[src/rtl/led_driver_pkg.sv]
// Shared definitions for the LED pattern driver.
// Holds the display-mode encoding, the bounce direction encoding, the
// mode-advance helper and the pattern-decode function used by the top level.
// Optional build macro consumed elsewhere: LED_DIM_EN (PWM dimming of the
// output pattern, see led_pattern_driver.sv).
package led_driver_pkg;

  localparam int MODE_W = 2;

  localparam logic [MODE_W-1:0] MODE_WALK   = 2'd0;
  localparam logic [MODE_W-1:0] MODE_FILL   = 2'd1;
  localparam logic [MODE_W-1:0] MODE_BOUNCE = 2'd2;

  // Bounce direction: "up" moves towards the highest LED index.
  localparam logic DIR_UP   = 1'b0;
  localparam logic DIR_DOWN = 1'b1;

  // Widest LED vector the decode helper can produce.
  localparam int MAX_LEDS = 32;
  // Width of the position argument of the decode helper.
  localparam int DEC_POS_W = 8;

  // Mode sequence WALK -> FILL -> BOUNCE -> WALK. The unused code 3 is
  // treated as WALK, so it advances to FILL.
  function automatic logic [MODE_W-1:0] next_mode(input logic [MODE_W-1:0] mode);
    logic [MODE_W-1:0] nm;
    case (mode)
      MODE_FILL:   nm = MODE_BOUNCE;
      MODE_BOUNCE: nm = MODE_WALK;
      default:     nm = MODE_FILL;
    endcase
    return nm;
  endfunction

  // Turn (mode, position) into an LED vector of n LEDs, zero-extended to
  // MAX_LEDS. FILL is a thermometer code (pos LEDs lit from bit0), every
  // other mode is a single lit LED at index pos.
  function automatic logic [MAX_LEDS-1:0] decode_pattern(
    input logic [MODE_W-1:0]    mode,
    input logic [DEC_POS_W-1:0] pos,
    input int unsigned          n
  );
    logic [MAX_LEDS-1:0] one_hot;
    logic [MAX_LEDS-1:0] mask;
    logic [MAX_LEDS-1:0] pat;
    one_hot = {{(MAX_LEDS-1){1'b0}}, 1'b1} << pos;
    if (n >= MAX_LEDS) begin
      mask = {MAX_LEDS{1'b1}};
    end else begin
      mask = ({{(MAX_LEDS-1){1'b0}}, 1'b1} << n) - {{(MAX_LEDS-1){1'b0}}, 1'b1};
    end
    case (mode)
      MODE_FILL: pat = one_hot - {{(MAX_LEDS-1){1'b0}}, 1'b1};
      default:   pat = one_hot;
    endcase
    return pat & mask;
  endfunction

endpackage

[src/rtl/led_tick_gen.sv]
// Cyclic auto-step timebase.
// While en is high the counter runs 0..CYCLE_TICKS-1 and wraps; tick is high
// during the terminal-count cycle. clr (or en low) forces the count back to 0,
// and a cleared cycle never produces a tick.
module led_tick_gen #(
  parameter int CYCLE_TICKS = 50
) (
  input  logic clk,
  input  logic async_nreset,
  input  logic en,
  input  logic clr,
  output logic tick
);

  localparam int CNT_W = (CYCLE_TICKS > 1) ? $clog2(CYCLE_TICKS) : 1;
  localparam logic [CNT_W-1:0] TERM = CNT_W'(CYCLE_TICKS - 1);
  localparam logic [CNT_W-1:0] ZERO = {CNT_W{1'b0}};

  logic [CNT_W-1:0] cnt_q;
  logic [CNT_W-1:0] cnt_d;
  logic             at_term_s;

  assign at_term_s = (cnt_q == TERM);
  assign tick      = en & ~clr & at_term_s;

  // Next count: clear, wrap at terminal count, or increment.
  always_comb begin
    cnt_d = cnt_q;
    if (clr || !en) begin
      cnt_d = ZERO;
    end else if (at_term_s) begin
      cnt_d = ZERO;
    end else begin
      cnt_d = cnt_q + {{(CNT_W-1){1'b0}}, 1'b1};
    end
  end

  // Counter register.
  always_ff @(posedge clk or negedge async_nreset) begin
    if (!async_nreset) begin
      cnt_q <= ZERO;
    end else begin
      cnt_q <= cnt_d;
    end
  end

endmodule

[src/rtl/led_pattern_driver.sv]
// LED pattern driver: N_LEDS registered outputs showing a WALK, FILL or
// BOUNCE pattern, stepped by button pulses or by a timed cyclic auto-step.
// Event priority in one cycle: mode change > cyclic toggle > manual step >
// auto-step; at most one state update per cycle.
// Build option: define LED_DIM_EN to gate the output with a free-running
// 3-bit slot counter (DIM_DUTY on-slots out of 8). Without it the output is
// the pattern register itself and no slot counter exists.
module led_pattern_driver
  import led_driver_pkg::*;
#(
  parameter int N_LEDS      = 5,
  parameter int CYCLE_TICKS = 50,
  parameter int DIM_DUTY    = 4
) (
  input  logic              clk,
  input  logic              async_nreset,
  input  logic              next_led_re,
  input  logic              prev_led_re,
  input  logic              change_mode_re,
  input  logic              btn_cyclic_re,
  output logic [N_LEDS-1:0] led,
  output logic [1:0]        mode,
  output logic              cyclic_active
);

  localparam int POS_W = $clog2(N_LEDS + 1);
  localparam logic [POS_W-1:0] POS_ZERO  = {POS_W{1'b0}};
  localparam logic [POS_W-1:0] POS_ONE   = POS_W'(1);
  localparam logic [POS_W-1:0] POS_LAST  = POS_W'(N_LEDS - 1);
  localparam logic [POS_W-1:0] POS_FULL  = POS_W'(N_LEDS);
  localparam logic [N_LEDS-1:0] LED_RST  = N_LEDS'(1);

  // One forward step; returns {dir, pos}.
  function automatic logic [POS_W:0] step_fwd(
    input logic [MODE_W-1:0] m,
    input logic [POS_W-1:0]  p,
    input logic              d
  );
    logic [POS_W-1:0] np;
    logic             nd;
    np = p;
    nd = d;
    case (m)
      MODE_FILL: begin
        np = (p == POS_FULL) ? POS_ZERO : p + POS_ONE;
      end
      MODE_BOUNCE: begin
        if (d == DIR_UP) begin
          if (p == POS_LAST) begin
            nd = DIR_DOWN;
            np = p - POS_ONE;
          end else begin
            np = p + POS_ONE;
          end
        end else begin
          if (p == POS_ZERO) begin
            nd = DIR_UP;
            np = p + POS_ONE;
          end else begin
            np = p - POS_ONE;
          end
        end
      end
      default: begin
        np = (p == POS_LAST) ? POS_ZERO : p + POS_ONE;
      end
    endcase
    return {nd, np};
  endfunction

  // One backward step; returns {dir, pos}. Bounce keeps its direction and
  // saturates at both ends instead of reflecting.
  function automatic logic [POS_W:0] step_bwd(
    input logic [MODE_W-1:0] m,
    input logic [POS_W-1:0]  p,
    input logic              d
  );
    logic [POS_W-1:0] np;
    np = p;
    case (m)
      MODE_FILL: begin
        np = (p == POS_ZERO) ? POS_FULL : p - POS_ONE;
      end
      MODE_BOUNCE: begin
        if (d == DIR_UP) begin
          np = (p == POS_ZERO) ? POS_ZERO : p - POS_ONE;
        end else begin
          np = (p == POS_LAST) ? POS_LAST : p + POS_ONE;
        end
      end
      default: begin
        np = (p == POS_ZERO) ? POS_LAST : p - POS_ONE;
      end
    endcase
    return {d, np};
  endfunction

  logic [POS_W-1:0]  pos_q;
  logic [POS_W-1:0]  pos_d;
  logic              dir_q;
  logic              dir_d;
  logic [MODE_W-1:0] mode_q;
  logic [MODE_W-1:0] mode_d;
  logic              cyc_q;
  logic              cyc_d;
  logic [N_LEDS-1:0] led_q;
  logic [N_LEDS-1:0] led_d;

  logic              manual_fwd_s;
  logic              manual_bwd_s;
  logic              tick_clr_s;
  logic              tick_s;
  logic [POS_W:0]    fwd_s;
  logic [POS_W:0]    bwd_s;
  logic [MAX_LEDS-1:0] pattern_full_s;
  logic [N_LEDS-1:0] pattern_s;

  // Simultaneous next and prev cancel each other out.
  assign manual_fwd_s = next_led_re & ~prev_led_re;
  assign manual_bwd_s = prev_led_re & ~next_led_re;

  // Any higher-priority event restarts the auto-step interval.
  assign tick_clr_s = change_mode_re | btn_cyclic_re | manual_fwd_s | manual_bwd_s;

  led_tick_gen #(
    .CYCLE_TICKS (CYCLE_TICKS)
  ) u_tick_gen (
    .clk          (clk),
    .async_nreset (async_nreset),
    .en           (cyc_q),
    .clr          (tick_clr_s),
    .tick         (tick_s)
  );

  assign fwd_s = step_fwd(mode_q, pos_q, dir_q);
  assign bwd_s = step_bwd(mode_q, pos_q, dir_q);

  // Prioritised next-state selection for position, direction, mode and cyclic flag.
  always_comb begin
    pos_d  = pos_q;
    dir_d  = dir_q;
    mode_d = mode_q;
    cyc_d  = cyc_q;
    if (change_mode_re) begin
      mode_d = next_mode(mode_q);
      pos_d  = POS_ZERO;
      dir_d  = DIR_UP;
    end else if (btn_cyclic_re) begin
      cyc_d = ~cyc_q;
    end else if (manual_fwd_s) begin
      {dir_d, pos_d} = fwd_s;
    end else if (manual_bwd_s) begin
      {dir_d, pos_d} = bwd_s;
    end else if (tick_s) begin
      {dir_d, pos_d} = fwd_s;
    end else begin
      pos_d = pos_q;
    end
  end

  // Decode the next pattern so the LED register updates in the same edge as the state.
  always_comb begin
    pattern_full_s = decode_pattern(mode_d,
                                    DEC_POS_W'(pos_d),
                                    N_LEDS);
    pattern_s      = pattern_full_s[N_LEDS-1:0];
  end

`ifdef LED_DIM_EN
  logic [2:0] slot_q;
  logic [2:0] slot_d;
  logic       slot_on_s;

  // Free-running slot counter and the on/off decision for the next slot.
  always_comb begin
    slot_d    = slot_q + 3'd1;
    slot_on_s = ({1'b0, slot_d} < 4'(DIM_DUTY));
    led_d     = pattern_s & {N_LEDS{slot_on_s}};
  end

  // Dimming slot register.
  always_ff @(posedge clk or negedge async_nreset) begin
    if (!async_nreset) begin
      slot_q <= 3'd0;
    end else begin
      slot_q <= slot_d;
    end
  end
`else
  // Output follows the pattern directly.
  always_comb begin
    led_d = pattern_s;
  end
`endif

  // State and output registers.
  always_ff @(posedge clk or negedge async_nreset) begin
    if (!async_nreset) begin
      pos_q  <= POS_ZERO;
      dir_q  <= DIR_UP;
      mode_q <= MODE_WALK;
      cyc_q  <= 1'b0;
      led_q  <= LED_RST;
    end else begin
      pos_q  <= pos_d;
      dir_q  <= dir_d;
      mode_q <= mode_d;
      cyc_q  <= cyc_d;
      led_q  <= led_d;
    end
  end

  assign led           = led_q;
  assign mode          = mode_q;
  assign cyclic_active = cyc_q;

endmodule

[config.mk]
export PLATFORM = asap7
export DESIGN_NAME = led_pattern_driver
export DESIGN_NICKNAME = d
export VERILOG_FILES = /design/src/rtl/led_driver_pkg.sv /design/src/rtl/led_tick_gen.sv /design/src/rtl/led_pattern_driver.sv
export SDC_FILE = /design/constraint.sdc
export NUM_CORES = 1
export LEC_CHECK = 0
export BUFFER_PORTS_ARGS = -buffer_cell BUFx2_ASAP7_75t_R
export CAP_MARGIN = 20
export CORE_MARGIN = 1.2
export CORE_UTILIZATION = 40
export CORNER = WC
export CTS_BUF_LIST = BUFx2_ASAP7_75t_R BUFx4_ASAP7_75t_R BUFx8_ASAP7_75t_R
export DETAILED_ROUTE_END_ITERATION = 10
export GPL_ROUTABILITY_DRIVEN = 0
export SYNTH_ARGS = -nofsm -noshare
export SYNTH_HDL_FRONTEND = slang
export SYNTH_SLANG_ARGS = --single-unit
[constraint.sdc]
# times in ps, capacitances in fF
create_clock -name clk -period 530 [get_ports clk]
set_clock_uncertainty 20 [all_clocks]
set_input_delay 79.5 -clock clk [delete_from_list [all_inputs] [get_ports clk]]
set_output_delay 79.5 -clock clk [all_outputs]
set_load 1 [all_outputs]
==> flow_summary_export.csv, run 1 <==
group,metric,value,unit
outcome,status,"finished clean",
place,post-place-ws,-2.22,ps
place,io_buffers,13,
logic_synthesis,yosys.area.top_type_share,0.328,
logic_synthesis,syn-cell-area,20.8,um^2
routing,drc,0,
setup_path,r2r-end,"led[0]$_DFF_PN1_",
global_route,overflow,0,
routing,wire_per_inst,1.51,um
setup_path,cp-end-kind,"flip-flop",
clocking,clk_latency,66,ps
logic_synthesis,syn-mean-instance-area,0.129,um^2
clocking,clk_pin_slew,47,ps
setup_path,reg2reg_depth,9,
sta,layout_setup_ws,0.630,ps
logic_synthesis,synth.largest_area_cell,"DFFASRHQNx1",
setup_path,crit_type,"reg2reg",
clocking,cts-root-buf,"BUFx2",
power,ir_worst_vdd,1040,uV
sta,final_hold_viol_count,0,
clocking,cts_buffer_depth,2,
setup_path,cp-start-kind,"flip-flop",
final_layout,layout-area-overhead-vs-synth,27.4,%
logic_synthesis,synth_seq_cells,18,
run,max_cap_viol_count,0,
floorplanning,die_x,9.62,um
floorplanning,initial_core_util,0.416,
clocking,cts_num_sinks,18,
floorplanning,io_pins,14,
sta,tns,0,ps
routing,m3_wirelength,226,um
global_route,grt_max_degree,19,
sta,period_share,0.999,
floorplanning,core.rowCount,26,
clocking,cts_buffers,3,
routing,vias,1665,
floorplanning,coreArea,50.0,um^2
routing,dr_wl_m4,33,um
final_layout,register_area,6.82,um^2
worst_hold_path,hold_class,"in2async",
logic_synthesis,syn_inst,162,
setup_path,r2r-start,"pos_q[1]$_DFF_PN0_",
final_layout,layout.nets,230,
global_route,grt_pass1_wl,678,um
logic_synthesis,synth-seq-area-share,0.328,
sta,setup_viol,0,
final_layout,finalInstanceArea,26.6,um^2
power,p_leak,301,nW
place,dp_hpwl,336,um
sta,timing.fmax,1890,MHz
setup_path,critPathRequiredTime,547,ps
sta,tightest_slew,121,ps
sta,slew_headroom,0.623,
routing,wl_m2,148,um
routing,top_layer,"M5",
routing,viasPerCell,6.05,
clocking,htree_levels,1,
final_layout,diodes,0,
setup_path,cp_max_fo,11,
logic_synthesis,synth_area_leaders,"DFFASRHQNx1, AND3x1, NAND2x1",
logic_synthesis,async_reset_ff_frac,1.00,
sta,maxSlewViolCount,0,
routing,ant_nets,0,
setup_path,rrSetupSlack,0.6,ps
logic_synthesis,ys_types,37,
place,placed_area,25.4,um^2
final_layout,nFillCells,294,
global_route,grt_pass1_vias,1541,
sta,rsz0062_at_grt,"true",
power,power_density,4600,nW/um^2
logic_synthesis,synth_flop_cell,"DFFASRHQNx1",
logic_synthesis,synth_warnings,1,
final_layout,multi_input_area,12.0,um^2
final_layout,drive_gt1_frac,0.439,
routing,drt_iter0_drc,31,
floorplanning,die_area,92.5,um^2
global_route,grtUsageTotal,0.0573,
final_layout,final_cell_mix,"BUFx2, INVx1, DFFASRHQNx1, TIEHIx1",
power,total_power,0.000122,W
floorplanning,die_height,9.62,um
setup_path,cp.arrival,547,ps
routing,dr.pass1.iters,4,
routing,wl,416,um
clocking,cts_tree,"done",
final_layout,mostFrequentLayoutCell,"BUFx2",
sta,fin_crit,529,ps
==> area by class of cell <==
type	instances	share of cell area
multi-input cells	111	0.452
repair buffers	48	0.144
inverters	24	0.0456
tie cells	18	0.0297
clock buffers	4	0.0148
well taps	52	0.0571
flip-flops and latches	18	0.257
==> cell usage after synthesis (all sizes together) (6+ instances only) <==
master,number
AND2,8
AND3,11
AO21,9
BUF,8
DFFASRHQN,18
INV,24
NAND2,12
OA21,6
OA211,6
OAI21,6
OR2,7
OR3,10
XNOR2,6
==> sequential cells by signal (all words and copies together), names as in the netlist <==
signal            flops
mode                  2
led                   5
pos_q                 3
dir_q                 1
cyclic_active         1
u_tick_gen.cnt_q      6
==> per-stage QoR <==
step | std cells | hold WS (ps) | utilization
detailed placement | 261 | 83.6 | 0.508
CTS | 266 | 21.6 | 0.517
floorplan | 179 | 16.7 | -
finish | 275 | 20.5 | 0.531
global placement | 261 | 83.5 | 0.508
global route | 275 | 21.5 | 0.531
==> worst max-delay path: stages (launching register included) <==
cell and delay, ps:
DFFASRHQNx1 101, BUFx6f 42, NAND2x2 29, AOI21x1 18, OR4x1 58, OA211x2 54
OA211x2 57, OA22x2 57, AND2x2 43, XNOR2x1 17
==> report_power, final <==
group	internal [W]	leakage (nW)	total, W	switching [W]
Combinational	0.0000344	259	0.0000697	0.0000350
Clock	0.00000950	6.13	0.0000191	0.00000958
Sequential	0.0000298	35.9	0.0000332	0.00000337
==> logic make-up after synthesis <==
| family | share of synthesized area |
|---|---|
| xor+xnor | 0.0700 |
| compound gates | 0.201 |
| buf+inv | 0.0945 |
| simple gates | 0.305 |
| flops | 0.328 |
| other cells | 0.00210 |
==> worst max path at each step <==
| stage | startpoint | to | depth (start not counted) |
|---|---|---|---|
| floorplan | mode[1]$_DFF_PN0_ | led[0]$_DFF_PN1_ | 10 |
| global placement | next_led_re | led[2]$_DFF_PN0_ | 9 |
| detailed placement | next_led_re | led[2]$_DFF_PN0_ | 9 |
| CTS | pos_q[0]$_DFF_PN0_ | led[2]$_DFF_PN0_ | 10 |
| global route | pos_q[0]$_DFF_PN0_ | led[2]$_DFF_PN0_ | 10 |
| finish | pos_q[1]$_DFF_PN0_ | led[0]$_DFF_PN1_ | 9 |
==> metal layers <==
layer,vias up,global-route usage
M3,96,0.126
M5,0,0.00944
M1,650,-
M2,907,0.123
M7,-,0
M4,12,0.0163
M6,0,0
==> what timing repair did <==
action,4_1_cts,5_1_grt
hold endpoints to repair,14,0
gates resized for setup,0,1
endpoints found under the setup margin,0,5
setup buffers,0,8
hold buffers,1,0
(Power assumes the default switching activity.)
==> inputs of run 2 (changes only) <==
--- a/config.mk
+++ b/config.mk
@@ -7,12 +7,15 @@
 export LEC_CHECK = 0
 export BUFFER_PORTS_ARGS = -buffer_cell BUFx2_ASAP7_75t_R
 export CAP_MARGIN = 20
+export CELL_PAD_IN_SITES_DETAIL_PLACEMENT = 0
+export CELL_PAD_IN_SITES_GLOBAL_PLACEMENT = 1
 export CORE_MARGIN = 1.2
-export CORE_UTILIZATION = 40
+export CORE_UTILIZATION = 44
 export CORNER = WC
 export CTS_BUF_LIST = BUFx2_ASAP7_75t_R BUFx4_ASAP7_75t_R BUFx8_ASAP7_75t_R
 export DETAILED_ROUTE_END_ITERATION = 10
 export GPL_ROUTABILITY_DRIVEN = 0
+export PLACE_DENSITY = 0.86
 export SYNTH_ARGS = -nofsm -noshare
 export SYNTH_HDL_FRONTEND = slang
 export SYNTH_SLANG_ARGS = --single-unit
==> run 2 against run 1 <==
Sequential cell count unchanged. Count of clock-buffer cells in the layout unchanged. Die area down 6.9%. Sequential share of layout area down 0.18 points. Sequential power about the same. Non-clock buffer count up 1. Combinational power up 3%. Design area up 0.71%. Critical path depth up 1. First-iteration DRC count up 9.7%. Register-to-register slack better by 5 ps. Critical path type unchanged. Largest cell class unchanged.
==> flow_summary_export.csv, run 2 (synthesized netlist as in run 1, its figures left out) <==
group,metric,value,unit
final_layout,mostFrequentLayoutCell,"BUFx2",
final_layout,post-route-util,0.606,
sta,final_hold_viol_count,0,
final_layout,fin_cells,272,
power,p_leak,304,nW
routing,vias,1641,
routing,wire_per_inst,1.53,um
global_route,grt_max_degree,19,
clocking,cts_tree,"done",
place,dp_hpwl,338,um
final_layout,register_area,6.82,um^2
place,io_buffers,13,
routing,m3_wirelength,218,um
floorplanning,die_x,9.28,um
final_layout,multi_input_area,12.3,um^2
clocking,cts_buffer_depth,2,
sta,layout_setup_ws,5.13,ps
clocking,cts_buffers,3,
place,post-place-ws,-4.26,ps
global_route,grtUsageTotal,0.0595,
final_layout,nFillCells,242,
clocking,cts_num_sinks,18,
sta,fin_crit,525,ps
outcome,status,"finished clean",
routing,dr_wl_m4,30,um
power,power_density,4640,nW/um^2
global_route,grt_pass1_vias,1507,
clocking,clk_pin_slew,48,ps
floorplanning,core.rowCount,24,
floorplanning,coreArea,44.1,um^2
setup_path,r2r-start,"mode[1]$_DFF_PN0_",
power,ir_worst_vdd,1350,uV
sta,maxSlewViolCount,0,
final_layout,final_cell_mix,"BUFx2, INVx1, DFFASRHQNx1, TIEHIx1",
final_layout,top_register,"u_tick_gen.cnt_q",
global_route,grt_pass1_wl,678,um
sta,setup_viol,0,
final_layout,layout-area-overhead-vs-synth,28.3,%
routing,wl,415,um
setup_path,cp_max_fo,4,
setup_path,r2r-end,"led[2]$_DFF_PN0_",
setup_path,reg2reg_depth,10,
sta,rsz0062_at_grt,"true",
setup_path,crit_type,"reg2reg",
setup_path,critPathRequiredTime,556,ps
routing,ant_nets,0,
sta,tightest_slew,123,ps
clocking,clk_latency,67,ps
routing,viasPerCell,6.03,
place,placed_area,25.3,um^2
clocking,htree_levels,1,
setup_path,cp.arrival,551,ps
setup_path,rrSetupSlack,5,ps
run,max_cap_viol_count,0,
floorplanning,die_height,9.28,um
global_route,overflow,0,
final_layout,largest_reg_flops,6,
floorplanning,initial_core_util,0.473,
final_layout,diodes,0,
sta,timing.fmax,1910,MHz
place,dp.cells,259,
routing,drt_iter0_drc,34,
final_layout,layout.nets,231,
worst_hold_path,hold_class,"in2async",
setup_path,cp-end-kind,"flip-flop",
clocking,cts-root-buf,"BUFx2",
setup_path,cp-start-kind,"flip-flop",
sta,tns,0,ps
routing,drc,0,
routing,dr.pass1.iters,2,
floorplanning,io_pins,14,
final_layout,drive_gt1_frac,0.455,
floorplanning,die_area,86.1,um^2
final_layout,finalInstanceArea,26.7,um^2
setup_path,startpoint,"mode[1]$_DFF_PN0_",
setup_path,cp-endpoint,"led[2]$_DFF_PN0_",
sta,period_share,0.990,
sta,slew_headroom,0.615,
routing,wl_m2,160,um
## run 2: changes by cell type in the layout (fill, tap and decap cells not counted), sizes merged
| cell | previous run | this run |
|---|---|---|
| BUF | 52 | 53 |
## run 2: report_power, final
group	internal, W	total [W]	switching (W)
Clock	0.00000951	0.0000192	0.00000968
Combinational	0.0000357	0.0000715	0.0000356
Sequential	0.0000298	0.0000333	0.00000339
## run 2: how the worst min path moves through the flow
stage | start | endpoint | slack, ps | cells after the start
after detailed placement | async_nreset | u_tick_gen.cnt_q[5]$_DFF_PN0_ | 84 | 1
after floorplan | async_nreset | led[0]$_DFF_PN1_ | 17 | 0
final | async_nreset | cyclic_active$_DFFE_PN0P_ | 21 | 2
after CTS | async_nreset | cyclic_active$_DFFE_PN0P_ | 20 | 2
after global placement | async_nreset | u_tick_gen.cnt_q[4]$_DFF_PN0_ | 83 | 1
after global routing | async_nreset | cyclic_active$_DFFE_PN0P_ | 19 | 2
## run 2: metrics by stage
step	hold WS [ps]	power [W]
after CTS	20.4	0.000122
after floorplan	16.7	0.0000865
after global routing	18.5	0.000130
after detailed placement	84.2	0.000101
after global placement	83.2	0.000100
final	20.7	0.000124
## run 2: repair_timing
item,in CTS,in global routing
setup buffers,1,7
resized for setup,3,5
pin swaps,1,10
hold endpoints to repair,17,0
setup endpoints to repair,5,5
hold buffers,1,0
## run 2: cell type report
class,instances,area share
Multi-Input combinational cell,111,0.460
Tap cell,48,0.0523
Inverter,24,0.0453
Clock buffer,4,0.0147
Timing Repair Buffer,49,0.143
Tie cell,18,0.0294
Sequential cell,18,0.255
## run 2: critical path, cell delays in order (launching register included)
cell,delay [ps]
DFFASRHQNx1,108
BUFx3,38
XNOR2x2,43
AO31x2,36
AND5x2,50
AOI211x1,17
OR4x1,76
BUFx3,39
NOR2x1,14
AND3x1,36
OR3x2,25
## run 2: metal layers
| metal | share of wire | up-vias | GRT usage |
|---|---|---|---|
| M7 | 0 | - | 0 |
| M3 | 0.53 | 72 | 0.126 |
| M2 | 0.39 | 905 | 0.133 |
| M4 | 0.072 | 13 | 0.0155 |
| M5 | 0.014 | 0 | 0.0107 |
| M6 | 0 | 0 | 0 |
| M1 | - | 651 | - |
==> inputs of run 3 (changes only) <==
--- a/config.mk
+++ b/config.mk
@@ -5,6 +5,7 @@
 export SDC_FILE = /design/constraint.sdc
 export NUM_CORES = 1
 export LEC_CHECK = 0
+export ABC_CLOCK_PERIOD_IN_PS = 530
 export BUFFER_PORTS_ARGS = -buffer_cell BUFx2_ASAP7_75t_R
 export CAP_MARGIN = 20
 export CELL_PAD_IN_SITES_DETAIL_PLACEMENT = 0
@@ -15,7 +16,8 @@
 export CTS_BUF_LIST = BUFx2_ASAP7_75t_R BUFx4_ASAP7_75t_R BUFx8_ASAP7_75t_R
 export DETAILED_ROUTE_END_ITERATION = 10
 export GPL_ROUTABILITY_DRIVEN = 0
-export PLACE_DENSITY = 0.86
+export HOLD_SLACK_MARGIN = 10.0
+export PLACE_DENSITY_LB_ADDON = 0.15
 export SYNTH_ARGS = -nofsm -noshare
 export SYNTH_HDL_FRONTEND = slang
 export SYNTH_SLANG_ARGS = --single-unit
==> run 3 against run 2 <==
Sequential cell count unchanged. First-iteration DRC count decreased by 24%. Critical path type unchanged. Via count is 2.7% lower. Count of clock-buffer cells in the layout fell by 1. Sequential share of layout area increased by 0.37 points. Design area down 1.4%. Critical endpoint unchanged.
==> flow_summary_export.csv, run 3 (synthesized netlist as in run 1, its figures left out) <==
group,metric,value,unit
sta,rsz0062_at_grt,"true",
power,sw_frac_of_total,0.402,
setup_path,r2r-end,"led[2]$_DFF_PN0_",
final_layout,nFillCells,264,
clocking,clk_pin_slew,48,ps
clocking,cts_tree,"done",
global_route,grt_pass1_wl,657,um
routing,vias,1596,
power,pwr-share-clk,0.119,
outcome,status,"finished clean",
setup_path,cp-end-kind,"flip-flop",
worst_hold_path,hold_class,"in2async",
power,power_density,4480,nW/um^2
sta,fin_crit,528,ps
final_layout,finalInstanceArea,26.4,um^2
floorplanning,die_x,9.28,um
place,dp_hpwl,321,um
global_route,grtUsageTotal,0.0580,
floorplanning,initial_core_util,0.473,
power,p_leak,301,nW
clocking,cts_buffers,3,
floorplanning,core.rowCount,24,
routing,drt_iter0_drc,26,
final_layout,mostFrequentLayoutCell,"BUFx2",
place,io_buffers,13,
global_route,grt_pass1_vias,1525,
setup_path,cp_max_fo,7,
floorplanning,io_pins,14,
power,p_sw,0.0000475,W
place,placed_area,25.5,um^2
routing,viasPerCell,5.91,
sta,slew_headroom,0.597,
clocking,cts-root-buf,"BUFx2",
sta,tightest_slew,129,ps
clocking,cts_buffer_depth,2,
power,p_seq_frac,0.281,
global_route,grt_max_degree,19,
setup_path,rrSetupSlack,2,ps
sta,maxSlewViolCount,0,
floorplanning,coreArea,44.1,um^2
routing,dr.pass1.iters,2,
final_layout,final_cell_mix,"BUFx2, INVx1, DFFASRHQNx1, TIEHIx1",
final_layout,layout.nets,230,
setup_path,r2r-start,"pos_q[1]$_DFF_PN0_",
clocking,clk_latency,66,ps
floorplanning,die_area,86.1,um^2
routing,ant_nets,0,
final_layout,top_register,"u_tick_gen.cnt_q",
floorplanning,die_height,9.28,um
clocking,htree_levels,1,
final_layout,layout-area-overhead-vs-synth,26.5,%
sta,setup_viol,0,
setup_path,reg2reg_depth,9,
routing,wl,404,um
sta,timing.fmax,1890,MHz
final_layout,diodes,0,
routing,drc,0,
final_layout,largest_reg_flops,6,
routing,wire_per_inst,1.50,um
sta,final_hold_viol_count,0,
final_layout,drive_gt1_frac,0.441,
power,internal_power,0.0000703,W
global_route,overflow,0,
power,total_power,0.000118,W
setup_path,cp.arrival,576,ps
sta,period_share,0.997,
run,max_cap_viol_count,0,
clocking,cts_num_sinks,18,
power,pwr-share-comb,0.600,
setup_path,cp-start-kind,"flip-flop",
setup_path,crit_type,"reg2reg",
setup_path,critPathRequiredTime,578,ps
power,ir_worst_vdd,967,uV
==> run 3: cell count changes in the layout (fill, tap and decap cells not counted) <==
cell / before / now
INVx1: 18 / 19
BUFx8: 1 / 0
BUFx3: 3 / 2
BUFx6f: 3 / 4
AND5x1: 0 / 1
AND5x2: 1 / 0
INVx2: 3 / 2
BUFx2: 46 / 45
==> run 3: power groups by stage <==
stage,Combinational (W),Clock [W],Sequential (W)
4_1_cts,0.0000699,0.0000144,0.0000332
5_1_grt,0.0000752,0.0000153,0.0000337
6_report,0.0000709,0.0000140,0.0000332
2_1_floorplan,0.0000533,0,0.0000331
3_5_place_dp,0.0000696,0,0.0000340
3_3_place_gp,0.0000692,0,0.0000340
==> run 3: timing repair <==
item | 4_1_cts | 5_1_grt
setup endpoints to repair | 3 | 5
endpoints found under the hold margin | 17 | 0
hold buffers | 1 | 0
pin swaps | 0 | 10
cloned | 0 | 1
setup buffers | 0 | 5
gates resized for setup | 1 | 3
==> run 3: critical path, stage by stage, from the launching register on <==
cell and delay, ps:
DFFASRHQNx1 106, BUFx6f 41, OR4x1 31, OAI21x1 20
OR4x1 57, OA211x2 57, OA211x2 54, OA22x2 58
AND3x1 34, OR3x2 51
==> run 3: through the flow <==
step	cells	setup TNS [ps]	hold slack, ps	setup WS (ps)	utilization
after floorplan	179	0	16.7	1.64	-
after global placement	260	0	85.0	4.76	0.578
after detailed placement	260	-1.62	85.6	-1.62	0.578
after CTS	264	0	23.0	1.54	0.585
after global routing	270	-45.2	22.1	-11.1	0.598
final	270	0	23.9	1.81	0.598
==> run 3: metal layers <==
layer	GRT usage	routed length, um	vias up
M7	0	0	-
M6	0	0	0
M5	0.0180	8	0
M4	0.0131	25	6
M3	0.125	210	57
M2	0.122	159	885
M1	-	-	648
==> run 3: cell type report <==
| cell class | instances | area [um^2] | area share |
|---|---|---|---|
| tie | 18 | 0.787 | 0.0299 |
| clock buffer | 3 | 0.219 | 0.00830 |
| multi-input combinational | 111 | 12.1 | 0.460 |
| timing repair buffer | 48 | 3.82 | 0.145 |
| sequential | 18 | 6.82 | 0.259 |
| inverter | 24 | 1.20 | 0.0454 |
| tap | 48 | 1.40 | 0.0531 |
==> run 3: how the worst max path moves through the flow <==
stage                       start          endpoint  slack [ps]
5_1_grt        pos_q[2]$_DFF_PN0_  led[2]$_DFF_PN0_         -11
6_report       pos_q[1]$_DFF_PN0_  led[2]$_DFF_PN0_           2
4_1_cts        pos_q[1]$_DFF_PN0_  led[0]$_DFF_PN1_           2
2_1_floorplan   mode[1]$_DFF_PN0_  led[0]$_DFF_PN1_           2
3_5_place_dp          prev_led_re  led[2]$_DFF_PN0_          -2
3_3_place_gp          next_led_re  led[2]$_DFF_PN0_           5
